==> config.mk <==
export PLATFORM = asap7
export DESIGN_NAME = sign_unit
export DESIGN_NICKNAME = d
export VERILOG_FILES = /design/src/rtl/sign_unit.sv
export SDC_FILE = /design/constraint.sdc
export NUM_CORES = 1
export LEC_CHECK = 0
export ABC_AREA = 1
export ABC_CLOCK_PERIOD_IN_PS = 208
export BUFFER_PORTS_ARGS = -buffer_cell BUFx3_ASAP7_75t_R
export CAP_MARGIN = 20
export CELL_PAD_IN_SITES_DETAIL_PLACEMENT = 0
export CELL_PAD_IN_SITES_GLOBAL_PLACEMENT = 1
export CORE_UTILIZATION = 36
export CORNER = WC
export CTS_CLUSTER_DIAMETER = 5
export DETAILED_ROUTE_END_ITERATION = 8
export PLACE_DENSITY = 0.89
export SYNTH_ARGS = -nofsm -noshare
export SYNTH_HDL_FRONTEND = slang
export SYNTH_SLANG_ARGS = --single-unit
==> constraint.sdc <==
# times in ps, capacitances in fF
create_clock -name clk -period 208 [get_ports clk]
set_input_delay 41.6 -clock clk [delete_from_list [all_inputs] [get_ports clk]]
set_output_delay 41.6 -clock clk [all_outputs]
set_load 2 [all_outputs]
==> src/rtl/sign_unit.sv <==
// rtl/sign_unit.sv - two's-complement sign extractor with registered sign/zero/magnitude flags
module sign_unit #(
  parameter int WORD_WIDTH = 16
) (
  input  logic                  clk,
  input  logic                  rst,
  input  logic [WORD_WIDTH-1:0] ans,
  input  logic                  in_valid,
  output logic                  sign_ans,
  output logic                  out_valid,
  output logic                  sign_q,
  output logic                  zero_q,
  output logic [WORD_WIDTH-1:0] abs_q
);

  logic                  w_sign;
  logic                  w_zero;
  logic [WORD_WIDTH-1:0] w_neg;
  logic [WORD_WIDTH-1:0] w_abs;

  logic                  r_out_valid;
  logic                  r_sign;
  logic                  r_zero;
  logic [WORD_WIDTH-1:0] r_abs;

  // The direction logic consumes this in the same cycle, so it never touches clk or rst.
  assign w_sign   = ans[WORD_WIDTH-1];
  assign sign_ans = w_sign;

  assign w_zero = (ans == '0);
  // Most-negative input wraps to itself, which reads back as 2^(WORD_WIDTH-1) unsigned.
  assign w_neg  = ~ans + WORD_WIDTH'(1);
  assign w_abs  = w_sign ? w_neg : ans;

  always_ff @(posedge clk) begin
    if (rst) begin
      r_out_valid <= 1'b0;
      r_sign      <= 1'b0;
      r_zero      <= 1'b1;
      r_abs       <= '0;
    end else begin
      r_out_valid <= in_valid;
      if (in_valid) begin
        r_sign <= w_sign;
        r_zero <= w_zero;
        r_abs  <= w_abs;
      end
    end
  end

  assign out_valid = r_out_valid;
  assign sign_q    = r_sign;
  assign zero_q    = r_zero;
  assign abs_q     = r_abs;

endmodule

---- Word-level counts from Yosys, hierarchy flattened ----
Index checks and enable logic that the tools add are counted.
storage, ports and cells
  flip-flop bits (word level) ............. 19
  bits of input ports ..................... 19
  output and inout bits ................... 20
  word-level logic and storage cells ...... 8
operators by class
  add/sub/neg operators ................... 1
  multiplexer cells ....................... 1
  bitwise logic cells ..................... 1
  reductions and logical operators ........ 1
operator list
  operator               number
  $add 16x1->16 const B  1
  $logic_not 16->1       1
  $mux 16                1
  $not 16->16            1

---- Longest topological paths before layout ----
Gate-level depths: netlist of the first run.
  depth after elaboration ................. 3
  gate-level depth with buffers ........... 6
  depth with buffers taken out ............ 6

---- Worst setup path before layout of the first run ----
Ideal clock, no wire load.
  kind .................................... input to register
  start point ............................. input port ans[0]
  end point ............................... register r_abs[14] (netlist: abs_q[14])
  arrival time ............................ 200.8 ps
  data required time ...................... 178.0 ps
  setup slack ............................. -22.8 ps
  stages on the path ...................... 6
  path buffers ............................ 0
  cell sequence ........................... NOR2x2 > NAND2x2 > OAI21x1 > NAND2x1 > OR2x2 > AOI21x1
on the way
  word-level cells in the longest chain between the ends .. 3
ends and longest elaborated chain
  element               line  RTL
  start, declared       7     input logic [WORD_WIDTH-1:0] ans,
  $not 16->16           32    assign w_neg = ~ans + WORD_WIDTH'(1);
  $add 16x1->16         32
  $mux 16               33    assign w_abs = w_sign ? w_neg : ans;
  end signal, assigned  46    r_abs <= w_abs;
  end, declared         24    logic [WORD_WIDTH-1:0] r_abs;
Every way passes these cells.
A chain may end at the register's enable or synchronous reset.

---- Final worst setup path of the first run ----
  start point ............................. register r_abs[5] (netlist: abs_q[5])
  end point ............................... output port abs_q[5]
RTL lines
  element        line  RTL
  end, declared  13    output logic [WORD_WIDTH-1:0] abs_q
No word-level cell between the ends.

==> impl_summary.log, run 1 <==
[metrics] Crit path buffers/inverters: 2
[metrics] largest net degree at the start of global routing: 12
[metrics] initial detailed-routing violation count: 8
[metrics] final hold violation count: 0
[metrics] endpoint arrival time on the critical path: between 200 and 250 ps
[metrics] Post-CTS Hold Fix Bufs: 0
[metrics] residual antenna-violating net count after detailed routing: 0
[metrics] max-capacitance violation count: 0
[metrics] floorplan die area: 84.4 µm²
[metrics] crit-path leading delay family: flip-flops
[metrics] clock network latency to the later pin of the worst-skew pair: approximately 70 ps
[metrics] NumNets Final: 266
[metrics] Post-Synthesis Net Count: 178
[metrics] std cell rows: 26
[metrics] power density over cell area: 8280 nW/µm²
[metrics] fin. max-slew vios: 0
[metrics] critical-path maximum fanout: 2
[metrics] clk sink count: 19
[metrics] Vias: around 1500
[metrics] drt pass-1 iters: 2
[metrics] period utilisation layout: 124%
[metrics] post-synthesis register bit count: 19
[metrics] final setup violating endpoints: 24
[metrics] area share of fa/ha/maj cells after synthesis: 0%
[metrics] floorplan core area: 50.0 µm²
[metrics] post-synthesis compound-gate area fraction: 28.6%
[metrics] transition time of the tightest slew-check pin: 78.1 ps
[metrics] cell leakage power: approximately 330 nW
[metrics] violations in the final reports: negative setup slack
[metrics] routability congestion estimate from global placement: 0.492
[metrics] number of buffers added by the clock tree synthesis step: 3
[metrics] global-route usage over all layers: 5.94%
[metrics] share of synthesized cell area in and, or, nand and nor gates: 23.1%
[metrics] total global routing overflow: 0
[metrics] pre-CTS setup slack: -61.8 ps
[metrics] run status: complete, but fails checks
[metrics] minimum clock period after layout: 257 ps
[metrics] combinational family with the most area after synthesis: compound AO/OA/AOI/OAI gates
[metrics] CTS H-tree lvls: 1
[metrics] number of filler cells placed in the layout: around 290
[metrics] post-synth cell types: 23
[metrics] CP Data Required Time: 166 ps
[metrics] most common library cell in the layout ignoring fill and taps: BUFx3
[metrics] clock-pin slew reported for the worst setup and hold paths after clock tree synthesis: about 57 ps
[metrics] share of layout cells above drive strength 1: approximately 52%
[metrics] area added between synthesis and finish: 47.8%
[metrics] top library cells by usage in the layout, fill and taps aside: 55 x BUFx3, 37 x BUFx2, 31 x INVx1
[metrics] per-instance average area after synthesis: 0.117 µm²
[metrics] Die Span Y: a little over 9 µm
[metrics] HPWL Detailed: between 300 and 400 µm
[metrics] share of the yosys chip area belonging to registers: 29.8%
[metrics] nature of the critical path startpoint: register
[metrics] TritonCTS clock tree: done
[metrics] synthesized cell area: 18.6 µm²
[metrics] top achievable clock speed: 3880 MHz
[metrics] delay of the slowest cell on the worst path: 96 ps
[metrics] routed length per placed instance: 1.29 µm
[metrics] Final Routed Wirelength: 385 µm
[metrics] slowest cell on the critical path: DFFHQNx1
[metrics] count of synthesis-stage warnings from yosys: 1
[metrics] xor/xnor cell area share of the yosys netlist: between 8 and 9%
[metrics] global-route wire length before repair: 644 µm
[metrics] Power Total: between 0.2 and 0.25 mW
[metrics] RSZ-0062 raised after global routing: true
[metrics] clock buffer depth: 2
[metrics] Setup crit end kind: output port
[metrics] Antenna Diode Count: 0
[metrics] crit path kind: register to output port
[metrics] path category of the worst min-delay check: input port to register
[metrics] count of pins on the block boundary: 39
[metrics] synthesized instance count: 159
[metrics] Cell Chain, Critical Path: INVx1 > BUFx3
[metrics] DR DRC count: 0
[metrics] root buffer cell: BUFx2
[metrics] die boundary width: between 9 and 10 µm
[metrics] quantity of I/O buffers inserted on ports: 38
[metrics] per-cell via count in the routed design: 5.10
[metrics] Worst VDD drop: roughly 0.0023 V
[metrics] initial core utilization: 37.2%
[metrics] least setup slack across all paths after layout: -49.5 ps
[metrics] number of global-route vias before repair: around 1500
[metrics] Slew Limit Headroom: 75.6%
[metrics] Final Skew: 0 ps
==> state kept, by name, indices dropped and copies added, names as in the netlist <==
name / count
abs_q: 16
zero_q: 1
sign_q: 1
out_valid: 1
==> tightest hold or removal path: stages <==
cell and delay [ps]:
BUFx3 21, BUFx2 28, AOI21x1 14
==> metrics by stage <==
step	instance area, µm²	hold WS, ps	setup TNS [ps]	utilization [%]	instances
finish	27.5	8.78	-839	54.9	298
global route	27.5	5.32	-1070	54.9	298
CTS	27.0	8.29	-778	54.0	293
detailed placement	25.6	90.2	-777	51.2	276
global placement	25.6	90.5	-738	51.2	276
floorplan	18.8	45.0	-137	-	159
==> area by class of cell <==
type | count | area, µm² | share of cell area, %
multi-input combinational | 102 | 11.3 | 41.1
tap | 52 | 1.52 | 5.52
timing repair buffer | 89 | 7.29 | 26.5
clock buffer | 4 | 0.423 | 1.54
inverter | 32 | 1.41 | 5.15
sequential | 19 | 5.54 | 20.2
==> worst paths after layout <==
check	to	startpoint	cells after the start	slack [ps]
min reg2reg	abs_q[13]	abs_q[13]	2	98
max reg2reg	abs_q[2]	abs_q[2]	5	-25
min	abs_q[8]	in_valid	3	9
max	abs_q[5]	abs_q[5]	2	-49
==> routing by layer <==
layer / vias up / part of all wire [%] / wire (µm) / track usage, %
M6: 0 / 0 / 0 / 0
M7: - / 0 / 0 / 0
M3: 72 / 49 / 188 / 11.9
M4: 25 / 7.0 / 27 / 1.25
M2: 758 / 39 / 152 / 12.9
M1: 664 / - / - / -
M5: 0 / 4.7 / 18 / 2.75
==> what timing repair did <==
action,4_1_cts,5_1_grt
pin swaps,0,2
gates resized for setup,1,8
setup buffers,13,7
setup endpoints to repair,19,23
==> kinds of logic after synthesis <==
| kind of cell | after synthesis |
|---|---|
| AOI/OAI and AO/OA | 50 |
| xor gates and xnor gates | 9 |
| buffers and inverters | 38 |
| DFF | 19 |
| and+or+nand+nor | 43 |
==> cell usage after synthesis, drive strengths merged <==
master,count,area (µm²)
AND2,6,0.525
AND3,1,0.0875
AND4,1,0.102
AO21,11,0.962
AOI21,19,2.22
BUF,6,0.525
DFFHQN,19,5.54
INV,32,1.41
NAND2,15,1.43
NAND3,1,0.160
NOR2,16,1.69
OA21,13,1.33
OAI21,7,0.816
OR2,2,0.175
OR5,1,0.117
XNOR2,5,0.846
XOR2,4,0.656
==> power breakdown <==
| part | switching [mW] | internal, mW |
|---|---|---|
| registers | 0.00247 | 0.0909 |
| logic | 0.0366 | 0.0422 |
| clock network | 0.0275 | 0.0274 |
Note: power is estimated with default switching activity, not from simulation.
==> inputs of run 2 (changes only) <==
--- a/config.mk
+++ b/config.mk
@@ -15,6 +15,7 @@
 export CORNER = WC
 export CTS_CLUSTER_DIAMETER = 5
 export DETAILED_ROUTE_END_ITERATION = 8
+export GPL_TIMING_DRIVEN = 0
 export PLACE_DENSITY = 0.89
 export SYNTH_ARGS = -nofsm -noshare
 export SYNTH_HDL_FRONTEND = slang
==> run 2 against run 1 <==
The flow still finishes with violations (negative setup slack). Via count shrank 5.7%. Power shrank 4.1%. Global-route usage shrank 0.27 points. Combinational power is 10% lower. Sequential share of layout area increased by 1.9 points. Cell area fell by 8.5%. Sequential cell count unchanged. Routed wire length fell by 7.8%. Highest routed layer unchanged. Die area did not move. Non-clock buffer count decreased by 30.
==> impl_summary.log, run 2 (synthesis results as in run 1) <==
[metrics] run status: complete, but fails checks
[metrics] violations in the final reports: negative setup slack
[metrics] least setup slack across all paths after layout: -42.9 ps (+6.61 ps)
[metrics] clk sink count: 19 (unchanged)
[metrics] transition time of the tightest slew-check pin: 89.7 ps (+11.6 ps)
[metrics] placed cell areas: 23.6 µm² (-7.9%)
[metrics] number of buffers added by the clock tree synthesis step: 3 (unchanged)
[metrics] top library cells by usage in the layout, fill and taps aside: 39 x BUFx3, 31 x INVx1, 21 x BUFx2
[metrics] die boundary width: 9.19 µm (unchanged)
[metrics] CTS H-tree lvls: 1 (unchanged)
[metrics] critical-path maximum fanout: 2 (unchanged)
[metrics] residual antenna-violating net count after detailed routing: 0 (unchanged)
[metrics] initial detailed-routing violation count: 5 (-3)
[metrics] Reg2Reg Setup Slack: -12 ps (+12 ps)
[metrics] top achievable clock speed: 3990 MHz (+2.6%)
[metrics] Worst VDD drop: 0.00248 V (+6.8%)
[metrics] CP Data Required Time: 166 ps (about the same)
[metrics] Final Routed Wirelength: 355 µm (-7.8%)
[metrics] delay of the slowest cell on the worst path: 84 ps (-11 ps)
[metrics] most common library cell in the layout ignoring fill and taps: BUFx3
[metrics] Antenna Diode Count: 0 (unchanged)
[metrics] Setup crit end kind: output port
[metrics] max reg flops: 16 (unchanged)
[metrics] HPWL Detailed: 300 µm (-6.6%)
[metrics] post-placement cell count: 249 (-9.8%)
[metrics] worst hold slack: 3.55 ps (-5.22 ps)
[metrics] final hold violation count: 0 (unchanged)
[metrics] DR DRC count: 0 (unchanged)
[metrics] share of layout cells above drive strength 1: 45.8% (-6.6 points)
[metrics] Slew Limit Headroom: 72.0% (-3.6 points)
[metrics] RSZ-0062 raised after global routing: true
[metrics] Worst Min Path Start: ans[5]
[metrics] total global routing overflow: 0 (unchanged)
[metrics] global-route wire length before repair: 617 µm (-4.2%)
[metrics] Final Skew: 0 ps (unchanged)
[metrics] cell leakage power: 290 nW (-13%)
[metrics] NumNets Final: 236 (-11%)
[metrics] count of pins on the block boundary: 39 (unchanged)
[metrics] routability congestion estimate from global placement: 0.483 (-2.0%)
[metrics] Cell Chain, Critical Path: INVx1 > BUFx3
[metrics] fin. max-slew vios: 0 (unchanged)
[metrics] crit path kind: register to output port
[metrics] power density over cell area: 8680 nW/µm² (+4.8%)
[metrics] clock-pin slew reported for the worst setup and hold paths after clock tree synthesis: 55 ps (-2 ps)
[metrics] floorplan die area: 84.4 µm² (unchanged)
[metrics] Die Span Y: 9.19 µm (unchanged)
[metrics] clock network latency to the later pin of the worst-skew pair: 69 ps (about the same)
[metrics] TritonCTS clock tree: done
[metrics] end of the worst register-to-register path: abs_q[8]
[metrics] number of cells traversed by the worst hold path: 3 (unchanged)
[metrics] global-route usage over all layers: 5.67% (-0.27 points)
[metrics] Register-to-Register Path Depth: 4 (-1)
[metrics] minimum clock period after layout: 251 ps (-6.61 ps)
[metrics] Final Instance Area: 25.1 µm² (-8.5%)
[metrics] final setup violating endpoints: 22 (-8.3%)
[metrics] fraction of the core area covered by cells at the end of the flow: 50.2% (-4.7 points)
[metrics] nature of the critical path startpoint: register
[metrics] max-capacitance violation count: 0 (unchanged)
[metrics] Power Total: 0.218 mW (-4.1%)
[metrics] clock buffer depth: 2 (unchanged)
[metrics] non-filler instance count after layout: 268 (-10%)
[metrics] std cell rows: 26 (unchanged)
[metrics] period utilisation layout: 121% (-3.2 points)
[metrics] slowest cell on the critical path: DFFHQNx1
[metrics] path category of the worst min-delay check: input port to register
[metrics] endpoint arrival time on the critical path: 209 ps (-7 ps)
[metrics] per-cell via count in the routed design: 5.35 (+4.9%)
[metrics] floorplan core area: 50.0 µm² (unchanged)
[metrics] beginning of the worst register-to-register path: abs_q[8]
[metrics] largest net degree at the start of global routing: 12 (unchanged)
[metrics] drt pass-1 iters: 2 (unchanged)
[metrics] root buffer cell: BUFx2
[metrics] area added between synthesis and finish: 35.2%
[metrics] Vias: 1433 (-5.7%)
[metrics] initial core utilization: 37.2% (unchanged)
[metrics] quantity of I/O buffers inserted on ports: 38 (unchanged)
[metrics] number of global-route vias before repair: 1377 (-6.8%)
[metrics] worst-case hold path end point: abs_q[5]
[metrics] routed length per placed instance: 1.32 µm (+2.5%)
## run 2: cell count changes in the layout (fill, tap and decap cells not counted)
cell,delta
BUFx4f,+2
BUFx2,-16
BUFx3,-16
## run 2: how the worst max path moves through the flow
stage | slack, ps | to | startpoint | depth (start not counted)
6_report | -43 | abs_q[0] | abs_q[0] | 2
5_1_grt | -55 | abs_q[7] | abs_q[7] | 2
4_1_cts | -45 | abs_q[5] | abs_q[5] | 2
3_5_place_dp | -72 | abs_q[14] | ans[0] | 7
2_1_floorplan | -22 | abs_q[14] | ans[0] | 6
3_3_place_gp | -70 | abs_q[14] | ans[0] | 7
## run 2: cell type report
type                            instances  area, µm²
Buffer                                  6      0.525
Fill cell                             292       24.9
Clock buffer                            4      0.423
Multi-Input combinational cell        102       11.3
Timing Repair Buffer                   53       4.43
Sequential cell                        19       5.54
Inverter                               32       1.41
Tap cell                               52       1.52
## run 2: stage by stage
step	worst slack (ps)	setup TNS [ps]
finish	-42.9	-752
global route	-55.3	-976
CTS	-44.7	-762
detailed placement	-71.5	-856
global placement	-69.6	-829
floorplan	-21.8	-137
## run 2: worst max-delay path: cells and delay by family, from the launching register on
kind                   cells  cell delay [ps]
buffers and inverters      2               55
flip-flops                 1               84
## run 2: power by group
| part | internal (mW) | switching [mW] | total, mW |
|---|---|---|---|
| clock | 0.0274 | 0.0265 | 0.0539 |
| combinational | 0.0359 | 0.0348 | 0.0710 |
| sequential | 0.0909 | 0.00231 | 0.0933 |
| total | 0.154 | 0.0637 | 0.218 |
## run 2: repair_timing
item | CTS | global route
resized for setup | 0 | 1
setup buffers | 9 | 4
endpoints found under the setup margin | 19 | 21
hold endpoints to repair | 2 | 1
hold buffers | 2 | 1
pin swaps | 0 | 1
## run 2: metal layers
layer	track usage [%]	vias to the layer above	wire, µm
M7	0	-	0
M6	0	0	0
M5	2.90	0	21
M4	1.25	26	26
M3	10.0	75	154
M2	13.6	730	152
M1	-	602	-
==> inputs of run 3 (changes only) <==
--- a/config.mk
+++ b/config.mk
@@ -7,16 +7,16 @@
 export LEC_CHECK = 0
 export ABC_AREA = 1
 export ABC_CLOCK_PERIOD_IN_PS = 208
-export BUFFER_PORTS_ARGS = -buffer_cell BUFx3_ASAP7_75t_R
 export CAP_MARGIN = 20
 export CELL_PAD_IN_SITES_DETAIL_PLACEMENT = 0
 export CELL_PAD_IN_SITES_GLOBAL_PLACEMENT = 1
-export CORE_UTILIZATION = 36
+export CORE_UTILIZATION = 42
 export CORNER = WC
 export CTS_CLUSTER_DIAMETER = 5
 export DETAILED_ROUTE_END_ITERATION = 8
+export DONT_BUFFER_PORTS = 1
 export GPL_TIMING_DRIVEN = 0
-export PLACE_DENSITY = 0.89
+export PLACE_DENSITY = 0.88
 export SYNTH_ARGS = -nofsm -noshare
 export SYNTH_HDL_FRONTEND = slang
 export SYNTH_SLANG_ARGS = --single-unit
==> run 3 against run 2 <==
The flow still finishes with violations (negative setup slack). Final cell count decreased by 12%. Clock-buffer cell count unchanged. Core utilization increased by 2.5 points. Routed wire length increased by 4.8%. Via count decreased by 6.9%. Cell area decreased by 10%. Sequential cell count unchanged.
==> impl_summary.log, run 3 (synthesis results as in run 1) <==
[metrics] initial core utilization: 43.5% (+6.4 points)
[metrics] Final Routed Wirelength: 372 µm (+4.8%)
[metrics] Vias: 1334 (-6.9%)
[metrics] global-route wire length before repair: 597 µm (-3.2%)
[metrics] clock-pin slew reported for the worst setup and hold paths after clock tree synthesis: 51 ps (-4 ps)
[metrics] floorplan core area: 42.7 µm² (-15%)
[metrics] violations in the final reports: negative setup slack
[metrics] crit path kind: register to output port
[metrics] die boundary width: 8.65 µm (-5.8%)
[metrics] TritonCTS clock tree: done
[metrics] clk sink count: 19 (unchanged)
[metrics] area added between synthesis and finish: 21.1%
[metrics] number of buffers added by the clock tree synthesis step: 3 (unchanged)
[metrics] RSZ-0062 raised after global routing: true
[metrics] endpoint arrival time on the critical path: 189 ps (-21 ps)
[metrics] CP Data Required Time: 166 ps (about the same)
[metrics] length of routed wiring on M2: 135 µm (-11%)
[metrics] period utilisation layout: 111% (-9.9 points)
[metrics] per-cell via count in the routed design: 5.68 (+6.2%)
[metrics] amount of wire on M4 after detailed routing: 33 µm (+27%)
[metrics] delay of the slowest cell on the worst path: 97 ps (+13 ps)
[metrics] routability congestion estimate from global placement: 0.481 (-0.44%)
[metrics] nature of the critical path startpoint: register
[metrics] clock buffer depth: 2 (unchanged)
[metrics] drt pass-1 iters: 2 (unchanged)
[metrics] most common library cell in the layout ignoring fill and taps: BUFx2
[metrics] total global routing overflow: 0 (unchanged)
[metrics] number of filler cells placed in the layout: 253 (-13%)
[metrics] cell leakage power: 238 nW (-18%)
[metrics] power density over cell area: 8480 nW/µm² (-2.3%)
[metrics] global-route usage over all layers: 6.31% (+0.64 points)
[metrics] share of layout cells above drive strength 1: 47.6% (+1.8 points)
[metrics] clock network latency to the later pin of the worst-skew pair: 66 ps (-3 ps)
[metrics] max-capacitance violation count: 0 (unchanged)
[metrics] std cell rows: 24 (-7.7%)
[metrics] Die Span Y: 8.65 µm (-5.8%)
[metrics] least setup slack across all paths after layout: -22.3 ps (+20.5 ps)
[metrics] count of pins on the block boundary: 39 (unchanged)
[metrics] run status: complete, but fails checks
[metrics] Power Total: 0.191 mW (-13%)
[metrics] minimum clock period after layout: 230 ps (-20.5 ps)
[metrics] Worst VDD drop: 0.00249 V (+0.24%)
[metrics] largest net degree at the start of global routing: 11 (-1)
[metrics] highest routing layer actually used: M5
[metrics] slowest cell on the critical path: DFFHQNx1
[metrics] non-filler instance count after layout: 235 (-12%)
[metrics] routed length per placed instance: 1.58 µm (+20%)
[metrics] fin. max-slew vios: 0 (unchanged)
[metrics] critical-path maximum fanout: 2 (unchanged)
[metrics] Setup crit end kind: output port
[metrics] floorplan die area: 74.9 µm² (-11%)
[metrics] transition time of the tightest slew-check pin: 82.6 ps (-7.06 ps)
[metrics] NumNets Final: 207 (-12%)
[metrics] top achievable clock speed: 4340 MHz (+8.9%)
[metrics] crit-path leading delay family: flip-flops
[metrics] Final Skew: 0 ps (unchanged)
[metrics] CTS H-tree lvls: 1 (unchanged)
[metrics] Cell Chain, Critical Path: INVx2
[metrics] final hold violation count: 0 (unchanged)
[metrics] number of global-route vias before repair: 1302 (-5.4%)
[metrics] Reg2Reg Setup Slack: 4 ps (+16 ps)
[metrics] final setup violating endpoints: 19 (-14%)
[metrics] path category of the worst min-delay check: input port to register
[metrics] root buffer cell: BUFx2
[metrics] max reg flops: 16 (unchanged)
[metrics] wire length on M3: 174 µm (+13%)
[metrics] initial detailed-routing violation count: 19 (+14)
[metrics] post-placement cell count: 207 (-17%)
[metrics] Slew Limit Headroom: 74.2% (+2.2 points)
[metrics] pre-CTS setup slack: -36.4 ps (+35.1 ps)
[metrics] Antenna Diode Count: 0 (unchanged)
[metrics] residual antenna-violating net count after detailed routing: 0 (unchanged)
[metrics] DR DRC count: 0 (unchanged)
[metrics] top library cells by usage in the layout, fill and taps aside: 30 x BUFx2, 20 x INVx2, 19 x AOI21x1, 19 x DFFHQNx1
[metrics] HPWL Detailed: 302 µm (+0.87%)
[metrics] fraction of the core area covered by cells at the end of the flow: 52.7% (+2.5 points)
[metrics] quantity of I/O buffers inserted on ports: 0 (-100%)
[metrics] Crit path buffers/inverters: 1 (-1)
-- run 3: layout make-up --
cell class / instances / area (µm²) / area share [%]
flip-flops and latches: 19 / 5.54 / 24.6
repair buffers: 24 / 1.78 / 7.90
inverters: 32 / 1.69 / 7.51
multi-input cells: 102 / 11.3 / 50.1
well taps: 48 / 1.40 / 6.22
clock buffers: 4 / 0.292 / 1.30
plain buffers: 6 / 0.525 / 2.33
-- run 3: repair_timing --
item,in CTS,in global routing
setup buffers,8,0
hold buffers,14,2
endpoints found under the hold margin,12,2
setup endpoints to repair,19,24
resized for setup,19,2
-- run 3: final timing paths --
| check | start | end | depth (start not counted) |
|---|---|---|---|
| setup / recovery | abs_q[13] | abs_q[13] | 1 |
| hold / removal | ans[0] | abs_q[0] | 2 |
| setup reg to reg | abs_q[13] | abs_q[13] | 3 |
| hold reg to reg | abs_q[11] | abs_q[11] | 2 |
-- run 3: power breakdown --
part	switching (mW)	internal [mW]	total, mW
logic	0.0293	0.0260	0.0555
clock network	0.0254	0.0153	0.0407
registers	0.00367	0.0909	0.0947
total	0.0584	0.132	0.191
-- run 3: metal layers --
layer  global-route usage [%]  vias up
M7                          0        -
M4                       1.58       25
M6                          0        0
M3                       12.7       74
M2                       12.9      690
M5                       3.42        0
M1                          -      545
-- run 3: stage by stage --
step	instance area, µm²	setup TNS [ps]	hold slack [ps]
floorplan	18.8	-137	45.0
global placement	20.2	-273	45.7
detailed placement	20.2	-310	46.4
CTS	22.3	-341	0.0793
global route	22.5	-454	1.09
finish	22.5	-320	3.54
